<file path="config.mk">
export PLATFORM = ihp-sg13g2
export DESIGN_NAME = fetch_stage_flat
export DESIGN_NICKNAME = d
export VERILOG_FILES = /design/src/rtl/fetch_stage_if.sv /design/src/rtl/fetch_stage.sv /design/src/flat_wrapper.sv
export SDC_FILE = /design/constraint.sdc
export NUM_CORES = 1
export LEC_CHECK = 0
export BUFFER_PORTS_ARGS = -buffer_cell sg13g2_buf_2
export CORE_AREA = 20 20 168 171
export CTS_CLUSTER_DIAMETER = 50
export DETAILED_ROUTE_END_ITERATION = 12
export DIE_AREA = 0 0 188 191
export PLACE_DENSITY = 0.91
export SYNTH_ARGS = -nofsm -noshare
export SYNTH_HDL_FRONTEND = slang
export SYNTH_SLANG_ARGS = --single-unit
</file>
<file path="constraint.sdc">
create_clock -name clk_i -period 1.91 [get_ports clk_i]
set_input_delay 0.2865 -clock clk_i [delete_from_list [all_inputs] [get_ports clk_i]]
set_output_delay 0.2865 -clock clk_i [all_outputs]
set_load 0.03 [all_outputs]
</file>
<file path="src/rtl/fetch_stage_if.sv">
// Fetch stage bus bundle: instruction memory req/gnt/rvalid
// plus the valid/ready handoff to decode and next-PC selection.
interface fetch_stage_if;
    logic        imem_req_o;
    logic [31:0] imem_addr_o;
    logic        imem_gnt_i;
    logic        imem_rvalid_i;
    logic [31:0] imem_rdata_i;
    logic        imem_err_i;
    logic        instr_valid_o;
    logic        instr_ready_i;
    logic [31:0] instr_o;
    logic [31:0] pc_o;
    logic [31:0] pc_plus4_o;
    logic [1:0]  pc_source_i;
    logic [31:0] branch_target_i;
    logic [31:0] jalr_target_i;
    logic        fetch_error_o;
    logic [31:0] retired_count_o;

    modport master (
        output imem_req_o,
        output imem_addr_o,
        input  imem_gnt_i,
        input  imem_rvalid_i,
        input  imem_rdata_i,
        input  imem_err_i,
        output instr_valid_o,
        input  instr_ready_i,
        output instr_o,
        output pc_o,
        output pc_plus4_o,
        input  pc_source_i,
        input  branch_target_i,
        input  jalr_target_i,
        output fetch_error_o,
        output retired_count_o
    );

    modport slave (
        input  imem_req_o,
        input  imem_addr_o,
        output imem_gnt_i,
        output imem_rvalid_i,
        output imem_rdata_i,
        output imem_err_i,
        input  instr_valid_o,
        output instr_ready_i,
        input  instr_o,
        input  pc_o,
        input  pc_plus4_o,
        output pc_source_i,
        output branch_target_i,
        output jalr_target_i,
        input  fetch_error_o,
        input  retired_count_o
    );
endinterface

</file>
<file path="src/rtl/fetch_stage.sv">
// Instruction fetch stage: owns the PC, issues one imem request at
// a time and holds the returned word until decode accepts it.
module fetch_stage #(
    parameter logic [31:0] RESET_PC  = 32'h0000_0000,
    parameter logic [31:0] NOP_INSTR = 32'h0000_0013
) (
    input logic           clk_i,
    input logic           rst_ni,
    fetch_stage_if.master bus
);

    typedef enum logic [1:0] {
        REQ,
        WAIT,
        HOLD,
        ERROR
    } state_e;

    state_e      state_q, state_d;
    logic [31:0] pc_q, pc_d;
    logic [31:0] instr_q, instr_d;
    logic [31:0] cnt_q, cnt_d;
    logic        req_q, req_d;
    logic        valid_q, valid_d;
    logic        err_q, err_d;
    logic [31:0] pc_plus4;
    logic [31:0] next_pc;

    assign pc_plus4 = pc_q + 32'd4;

    always_comb begin
        next_pc = pc_plus4;
        unique case (bus.pc_source_i)
            2'b01:   next_pc = bus.branch_target_i;
            2'b10:   next_pc = {bus.jalr_target_i[31:1], 1'b0};
            default: next_pc = pc_plus4;
        endcase
    end

    // req/valid/err are registered so they follow the next state
    always_comb begin
        state_d = state_q;
        pc_d    = pc_q;
        instr_d = instr_q;
        cnt_d   = cnt_q;
        req_d   = req_q;
        valid_d = valid_q;
        err_d   = err_q;
        unique case (state_q)
            REQ: begin
                req_d = 1'b1;
                if (req_q && bus.imem_gnt_i) begin
                    state_d = WAIT;
                    req_d   = 1'b0;
                end
            end
            WAIT: begin
                if (bus.imem_rvalid_i) begin
                    if (bus.imem_err_i) begin
                        state_d = ERROR;
                        err_d   = 1'b1;
                    end else begin
                        state_d = HOLD;
                        instr_d = bus.imem_rdata_i;
                        valid_d = 1'b1;
                    end
                end
            end
            HOLD: begin
                if (bus.instr_ready_i) begin
                    valid_d = 1'b0;
                    if (next_pc[1:0] != 2'b00) begin
                        state_d = ERROR;
                        err_d   = 1'b1;
                    end else begin
                        state_d = REQ;
                        pc_d    = next_pc;
                        cnt_d   = cnt_q + 32'd1;
                        instr_d = NOP_INSTR;
                        req_d   = 1'b1;
                    end
                end
            end
            ERROR: begin
                req_d   = 1'b0;
                valid_d = 1'b0;
                err_d   = 1'b1;
            end
        endcase
    end

    always_ff @(posedge clk_i or negedge rst_ni) begin
        if (!rst_ni) begin
            state_q <= REQ;
            pc_q    <= RESET_PC;
            instr_q <= NOP_INSTR;
            cnt_q   <= 32'd0;
            req_q   <= 1'b0;
            valid_q <= 1'b0;
            err_q   <= 1'b0;
        end else begin
            state_q <= state_d;
            pc_q    <= pc_d;
            instr_q <= instr_d;
            cnt_q   <= cnt_d;
            req_q   <= req_d;
            valid_q <= valid_d;
            err_q   <= err_d;
        end
    end

    assign bus.imem_req_o      = req_q;
    assign bus.imem_addr_o     = pc_q;
    assign bus.instr_valid_o   = valid_q;
    assign bus.instr_o         = instr_q;
    assign bus.pc_o            = pc_q;
    assign bus.pc_plus4_o      = pc_plus4;
    assign bus.fetch_error_o   = err_q;
    assign bus.retired_count_o = cnt_q;

endmodule

</file>
<file path="src/flat_wrapper.sv">
// flat-port wrapper written by rule: the top's interface ports become plain ports
module fetch_stage_flat 
#(
    parameter logic [31:0] RESET_PC  = 32'h0000_0000,
    parameter logic [31:0] NOP_INSTR = 32'h0000_0013
)
  (clk_i, rst_ni, bus_imem_req_o, bus_imem_addr_o, bus_imem_gnt_i, bus_imem_rvalid_i, bus_imem_rdata_i, bus_imem_err_i, bus_instr_valid_o, bus_instr_ready_i, bus_instr_o, bus_pc_o, bus_pc_plus4_o, bus_pc_source_i, bus_branch_target_i, bus_jalr_target_i, bus_fetch_error_o, bus_retired_count_o);
  fetch_stage_if bus_i ();
  input logic clk_i;
  input logic rst_ni;
  output wire logic [$bits(bus_i.imem_req_o)-1:0] bus_imem_req_o;
  output wire logic [$bits(bus_i.imem_addr_o)-1:0] bus_imem_addr_o;
  input wire logic [$bits(bus_i.imem_gnt_i)-1:0] bus_imem_gnt_i;
  input wire logic [$bits(bus_i.imem_rvalid_i)-1:0] bus_imem_rvalid_i;
  input wire logic [$bits(bus_i.imem_rdata_i)-1:0] bus_imem_rdata_i;
  input wire logic [$bits(bus_i.imem_err_i)-1:0] bus_imem_err_i;
  output wire logic [$bits(bus_i.instr_valid_o)-1:0] bus_instr_valid_o;
  input wire logic [$bits(bus_i.instr_ready_i)-1:0] bus_instr_ready_i;
  output wire logic [$bits(bus_i.instr_o)-1:0] bus_instr_o;
  output wire logic [$bits(bus_i.pc_o)-1:0] bus_pc_o;
  output wire logic [$bits(bus_i.pc_plus4_o)-1:0] bus_pc_plus4_o;
  input wire logic [$bits(bus_i.pc_source_i)-1:0] bus_pc_source_i;
  input wire logic [$bits(bus_i.branch_target_i)-1:0] bus_branch_target_i;
  input wire logic [$bits(bus_i.jalr_target_i)-1:0] bus_jalr_target_i;
  output wire logic [$bits(bus_i.fetch_error_o)-1:0] bus_fetch_error_o;
  output wire logic [$bits(bus_i.retired_count_o)-1:0] bus_retired_count_o;
  assign bus_imem_req_o = bus_i.imem_req_o;
  assign bus_imem_addr_o = bus_i.imem_addr_o;
  assign bus_i.imem_gnt_i = bus_imem_gnt_i;
  assign bus_i.imem_rvalid_i = bus_imem_rvalid_i;
  assign bus_i.imem_rdata_i = bus_imem_rdata_i;
  assign bus_i.imem_err_i = bus_imem_err_i;
  assign bus_instr_valid_o = bus_i.instr_valid_o;
  assign bus_i.instr_ready_i = bus_instr_ready_i;
  assign bus_instr_o = bus_i.instr_o;
  assign bus_pc_o = bus_i.pc_o;
  assign bus_pc_plus4_o = bus_i.pc_plus4_o;
  assign bus_i.pc_source_i = bus_pc_source_i;
  assign bus_i.branch_target_i = bus_branch_target_i;
  assign bus_i.jalr_target_i = bus_jalr_target_i;
  assign bus_fetch_error_o = bus_i.fetch_error_o;
  assign bus_retired_count_o = bus_i.retired_count_o;
  fetch_stage #(.RESET_PC(RESET_PC), .NOP_INSTR(NOP_INSTR)) u_core (.clk_i(clk_i), .rst_ni(rst_ni), .bus(bus_i));
endmodule
</file>
---- Yosys cells after proc, flatten, opt, wreduce, memory -nomap -nowiden ----
Index checks and enable logic that the tools add are counted.
W data, S select, Z words.
storage, ports and cells
  register bits ........................... 101
operators by class
  $add $sub $neg .......................... 2
  equal/unequal tests ..................... 12
  muxes and demuxes ....................... 25
  bitwise logic cells ..................... 1
  reductions and logical operators ........ 13
operators with widths
  cell                     count
  $mux W32                 4
  $pmux W32 S2             2
  $add A32 B1 Y32 const B  1
  $add A32 B3 Y32 const B  1
  $mux W1                  11
  $ne A2 B2 Y1 const B     5
  $reduce_and A5 Y1        2
  $pmux W1 S3              3
  $reduce_bool A3 Y1       3
  $mux W2                  4
  $reduce_and A4 Y1        2
  $eq A2 B2 Y1 const B     3
  $pmux W2 S3              1
  $reduce_and A3 Y1        2
  $eq A2 B1 Y1 const B     2
  $ne A2 B1 Y1 const B     2
  $reduce_bool A2 Y1       2
  $logic_not A2 Y1         1
  $logic_and A1 B1 Y1      1
  $not A1 Y1               1

---- Longest topological paths before layout ----
Gate-level depths: netlist of the first run.
  depth after elaboration ................. 6
  mapped depth ............................ 10

---- Least setup slack after synthesis of the first run ----
Ideal clock, no wire load.
  path type ............................... flip-flop to output port
  start ................................... register u_core.pc_q[9], in the netlist u_core.bus.imem_addr_o[9]
  end ..................................... output bus_pc_plus4_o[26]
  arrival time ............................ 1.451 ns
  required time ........................... 1.623 ns
  slack ................................... 0.172 ns
  stages on the path, launching flop included .. 7
  cells stage by stage .................... dfrbpq_1 -> buf_8 -> nand4_1 -> or3_2 -> buf_4 -> nor4_1 -> xor2_1
on the way
  word-level cells in the longest chain between the ends .. 1
ends and longest elaborated chain
  what                      line                source
  start: declaration        fetch_stage.sv:20   logic [31:0] pc_q, pc_d;
  start signal: assignment  fetch_stage.sv:103  pc_q <= pc_d;
  $add A32 B3 Y32           fetch_stage.sv:29   assign pc_plus4 = pc_q + 32'd4;
  end: declaration          flat_wrapper.sv:21  output wire logic [$bits(bus_i.pc_plus4_o)-1:0] bus_pc_plus4_o;
No other way between the ends.

---- Worst setup path after layout of the first run ----
  start ................................... register u_core.pc_q[11], in the netlist u_core.bus.imem_addr_o[11]
  end ..................................... output bus_pc_plus4_o[22]
Same word-level chain as after synthesis.

==> results of run 1 <==
[worst paths after layout]
| check | from | end | slack, ps | depth (start not counted) |
|---|---|---|---|---|
| setup / recovery | u_core.bus.imem_addr_o[11] | bus_pc_plus4_o[22] | 40 | 8 |
| hold / removal | bus_imem_rdata_i[30] | u_core.bus.instr_o[30] | 150 | 3 |
| setup reg to reg | u_core.bus.retired_count_o[0] | u_core.bus.retired_count_o[19] | 180 | 7 |
| hold reg to reg | u_core.bus.instr_o[27] | u_core.bus.instr_o[27] | 280 | 2 |
| max in group asynchronous | rst_ni | u_core.bus.instr_o[17] | 1100 | 4 |
| min in group asynchronous | rst_ni | u_core.bus.retired_count_o[14] | 390 | 2 |
[metrics by stage]
stage / setup TNS (ps) / instance area [um^2] / hold WS, ps / std cells
global placement: 0 / 13100 / 269 / 968
finish: 0 / 14200 / 150 / 1016
detailed placement: 0 / 13100 / 273 / 968
global route: -105 / 14200 / 114 / 1016
CTS: -149 / 14100 / 144 / 1006
floorplan: 0 / 10900 / 291 / 702
[layout make-up]
cell class,count,area share
repair buffers,373,0.230
multi-input cells,489,0.355
clock buffers,17,0.0527
flip-flops and latches,101,0.348
clock inverters,11,0.00421
inverters,25,0.00957
[routing by layer]
metal | wire (um) | GRT usage
Metal5 | 17 | 0
Metal4 | 1490 | 0.00215
Metal3 | 14500 | 0.186
Metal2 | 15300 | 0.273
[logic make-up (layout without fill, tap and decap cells)]
| kind of cell | count (synthesis) | after routing | synth area share |
|---|---|---|---|
| xor+xnor | 61 | 61 | 0.0814 |
| simple gates | 264 | 264 | 0.220 |
| compound gates | 156 | 156 | 0.145 |
| mux | 8 | 8 | 0.0133 |
| buf+inv | 112 | 426 | 0.0859 |
| flops | 101 | 101 | 0.455 |
[timing repair]
item | 4_1_cts | 5_1_grt
setup endpoints to repair | 15 | 18
resized for setup | 5 | 5
setup buffers | 10 | 10
pin swaps | 4 | 8
[flip-flops by register name, indices dropped and copies added (netlist names)]
name,flops
u_core.bus.fetch_error_o,1
u_core.bus.imem_addr_o,32
u_core.bus.imem_req_o,1
u_core.bus.instr_o,32
u_core.bus.instr_valid_o,1
u_core.bus.retired_count_o,32
u_core.state_q,2
[cells in the mapped netlist, drive strengths merged, types with 9 or more instances]
library cell  number
a21o              17
xor2              13
nor2              23
o21ai             81
nor3              24
nand3             26
buf               87
nand4             22
nand2b             9
a22oi             19
nand2            101
nor4              12
xnor2             48
a21oi             28
a221oi            11
dfrbpq           101
inv               25
and2              12
[power breakdown]
group	switching [mW]	total, mW	internal [mW]
logic	2.17	3.26	1.09
registers	0.366	4.08	3.71
clock network	0.651	1.92	1.27
total	3.18	9.26	6.07
[worst min-delay path: stages]
cell and delay (ps):
buf_2 60, nand2_1 30, o21ai_1 50
==> flow_summary.toml, run 1 <==
[grt]
antenna_found_initial = 0
grtUsageTotal = 0.113
grt_pass1_wl_um = 45600
grt_max_degree = 17
grt_pass1_vias = 6151
overflow = 0

[worst_setup_path]
path_cells = "nand4_1 > buf_4 > nor3_2 > buf_8 > nand4_1 > buf_1 > xnor2_1 > buf_2"
crit_path_frequent_cell = "nand4_1"
critPathSlowestCell = "dfrbpq_2"
critPathMaxFanout = 7
slowest_delay_ps = 230
critPathTopFamily = "buffers and inverters"
crit_buf_inv = 4
startpoint_type = "register"
criticalPathCategory = "register to primary output"
cp.required_ps = 1620
cp.arrival_ps = 1580
cp-end-kind = "primary output"

[finish]
antenna_cells = 0
mostFrequentLayoutCells = "273 x buf_2, 100 x dfrbpq_1, 98 x nand2_1"
regArea_mm2 = 0.00495
area_growth_pct = 30.7
fillCellCount = 1082
final_util = 0.653
multi_input_area_mm2 = 0.00505
layout_commonest_cell = "buf_2"
nNetsFinal = 1111
drive_gt1_frac = 0.312

[drt]
drc = 0
viasPerCell = 6.14
ant_nets = 0
wirelength_um = 31300
first_pass_iters = 5
wire_per_inst_um = 30.8
first_iter_violations = 370
vias = 6239

[run_status]
status = "complete, but fails checks"
violations = "fanout limit"

[timing]
setup_ws_ps = 41.8
period_minus_slack_ps = 1870
worst_pin_slew_ps = 264
setup-violations-final = 0
hold_viol = 0
period_share = 0.978
drv_slew = 0
fanout_violations = 1
max_freq_mhz = 535
max_slew_margin = 0.895
fin_skew_ps = 16.3

[yosys]
yosys_register_bits = 101
synth_cell_types = 35
synth_nets = 806
syn_avg_cell_area_um2 = 15.5
yosys.area.top_type_share = 0.455
synth-seq-area-share = 0.455
yosysWarnings = 1
netlist_top_cells_area = "dfrbpq_1 45%, o21ai_1 6.8%, nand2_1 6.6%"
synth_largest_area_cell = "dfrbpq_1"
ys.flop_type = "dfrbpq_1"
syn-cell-area_mm2 = 0.0109
netlist_instances = 702

[power_and_ir_drop]
p_leak_nw = 578
ir_worst_vdd_v = 0.0110
powerDensity_mw_per_mm2 = 651
total_power_mw = 9.26

[clock_tree]
clk_pin_slew_ps = 30
numClockSinks = 101
holdBufCountCts = 0
clkLatencyLatePin_ps = 310
clk_path_buf_depth = 2
cts_tree = "built"
cts_buffers = 17
htree_levels = 4
cts-root-buf = "buf_8"

[floorplanning]
die_h_um = 191
die_area_mm2 = 0.0359
core-area_mm2 = 0.0218
tapCellCount = 0
io_pins = 267
die_w_um = 188
std_cell_rows = 39
start_util = 0.499

[placement]
globalplace.congestion = 0.635
hpwlAfterDp_um = 24600
place_ws_ps = 121
io_buffers = 265

[worst_hold_path]
hp-class = "input port to register"

[run]
drv_cap = 0
Note: power is estimated with default switching activity, not from simulation.
==> inputs of run 2 (changes only) <==
Settings changed: CELL_PAD_IN_SITES_DETAIL_PLACEMENT set to 1, CELL_PAD_IN_SITES_GLOBAL_PLACEMENT set to 1, CORE_AREA 20 20 168 171 to 20 20 191 194, DIE_AREA 0 0 188 191 to 0 0 211 214, HOLD_SLACK_MARGIN set to 0.02, PLACE_DENSITY 0.91 to 0.9, SLEW_MARGIN set to 5.
==> run 2 against run 1 <==
Against the previous run:
- the run still ends with fanout limit unresolved
- first-iteration DRC count decreased by 4.6%
- critical endpoint is now bus_pc_plus4_o[31]
- count of clock-buffer cells in the layout unchanged
- setup slack improved by 7.1 ps
- worst hold slack got worse by 3.6 ps
- largest cell class unchanged
- sequential share of layout area decreased by 0.27 points
- critical path type unchanged
- fmax increased by 0.38%
==> flow_summary.toml, run 2 (synthesis results as in run 1) <==
[run_status]
status = "complete, but fails checks"
violations = "fanout limit"

[finish]
nNetsFinal = 1124
drive_gt1_frac = 0.314
layout_commonest_cell = "buf_2"
multi_input_area_mm2 = 0.00505
antenna_cells = 0
regArea_mm2 = 0.00496
fillCellCount = 2072
mostFrequentLayoutCells = "271 x buf_2, 104 x buf_1, 99 x nand2_1"
fin_cells = 1029
area_growth_pct = 32.0

[clock_tree]
cts_tree = "built"
htree_levels = 4
clkLatencyLatePin_ps = 310
numClockSinks = 101
clk_pin_slew_ps = 30
cts_buffers = 17
cts-root-buf = "buf_8"
clk_path_buf_depth = 2

[worst_setup_path]
criticalPathCategory = "register to primary output"
cp.arrival_ps = 1570
slowest_delay_ps = 300
cp-end-kind = "primary output"
reg2reg_depth = 7
path_cells = "nand4_1 > buf_2 > nor4_2 > buf_1 > nand3_1 > xnor2_1 > buf_2"
critPathMaxFanout = 7
critPathSlowestCell = "dfrbpq_1"
crit_path_frequent_cell = "buf_2"
startpoint_type = "register"
cp.required_ps = 1620

[power_and_ir_drop]
powerDensity_mw_per_mm2 = 650
swShare = 0.346
p_int_mw = 6.10
p_leak_nw = 897
total_power_mw = 9.34
power.switching_mw = 3.23
ir_worst_vdd_v = 0.00501
seqPwrFrac = 0.437
clockPowerShare = 0.206
p_comb_frac = 0.357

[placement]
io_buffers = 265
globalplace.congestion = 0.615
dpl.cell_count = 981
hpwlAfterDp_um = 27600
place_ws_ps = 125

[timing]
period_minus_slack_ps = 1860
setup-violations-final = 0
fin_skew_ps = 17.4
hold_viol = 0
period_share = 0.974
rsz0062_at_grt = "true"
drv_slew = 0
worst_pin_slew_ps = 492
setup_ws_ps = 48.9
setup_tns_ps = 0
max_slew_margin = 0.804
fanout_violations = 1
max_freq_mhz = 537

[floorplanning]
start_util = 0.375
die_h_um = 214
tapCellCount = 0
io_pins = 267
std_cell_rows = 45
core-area_mm2 = 0.0290
die_w_um = 211
die_area_mm2 = 0.0452

[grt]
grt_pass1_vias = 6460
grt_max_degree = 17
grt_pass1_wl_um = 49600
antenna_found_initial = 0
grtUsageTotal = 0.0981
overflow = 0

[drt]
first_pass_iters = 4
wirelength_um = 33900
vias = 6105
drc = 0
ant_nets = 0
first_iter_violations = 353
wire_per_inst_um = 33.0
viasPerCell = 5.93

[worst_hold_path]
hp-class = "input port to register"
min_path_cells = 3

[run]
drv_cap = 0
## run 2: final cells by class
cell class,instances,share of cell area
clock buffers,17,0.0522
clock inverters,11,0.00417
inverters,25,0.00947
multi-input cells,489,0.351
flip-flops and latches,101,0.345
repair buffers,386,0.237
## run 2: routing by layer
metal	routed length [um]	up-vias	global-route usage
Metal5	0	-	0
Metal4	465	0	0.000298
Metal3	15700	100	0.159
Metal2	17800	2872	0.244
Metal1	-	3133	-
## run 2: worst paths after layout
path                                                     from                             end  slack [ps]
worst min register to register         u_core.bus.instr_o[28]          u_core.bus.instr_o[28]         280
min in group asynchronous                              rst_ni          u_core.bus.instr_o[12]         230
worst max register to register  u_core.bus.retired_count_o[3]  u_core.bus.retired_count_o[21]         290
max in group asynchronous                              rst_ni       u_core.bus.imem_addr_o[1]        1120
worst max-delay path               u_core.bus.imem_addr_o[20]              bus_pc_plus4_o[31]          50
worst min-delay path                     bus_imem_rdata_i[28]          u_core.bus.instr_o[28]         150
## run 2: metrics by stage
stage | hold slack [ps] | util | area, um^2
2_1_floorplan | 291 | - | 10900
3_3_place_gp | 270 | 0.458 | 13300
3_5_place_dp | 274 | 0.458 | 13300
4_1_cts | 134 | 0.491 | 14200
5_1_grt | 86.6 | 0.496 | 14400
6_report | 146 | 0.496 | 14400
## run 2: power groups by stage
stage,Combinational (mW),Clock (mW),Sequential (mW)
floorplan,1.53,0,4.55
global placement,3.24,0,4.06
detailed placement,3.31,0,4.09
CTS,3.33,1.96,4.07
global route,3.58,2.04,4.13
finish,3.34,1.92,4.08
## run 2: critical path: cells and delay by family, from the launching register on
family        cells  cell delay, ps
simple gates      3             490
xor+xnor          1             130
flops             1             300
buf+inv           3             360
## run 2: timing repair
item | 4_1_cts | 5_1_grt
gates resized for setup | 8 | 11
pin swaps | 8 | 7
setup buffers | 9 | 11
hold buffers | 0 | 0
endpoints found under the setup margin | 17 | 19
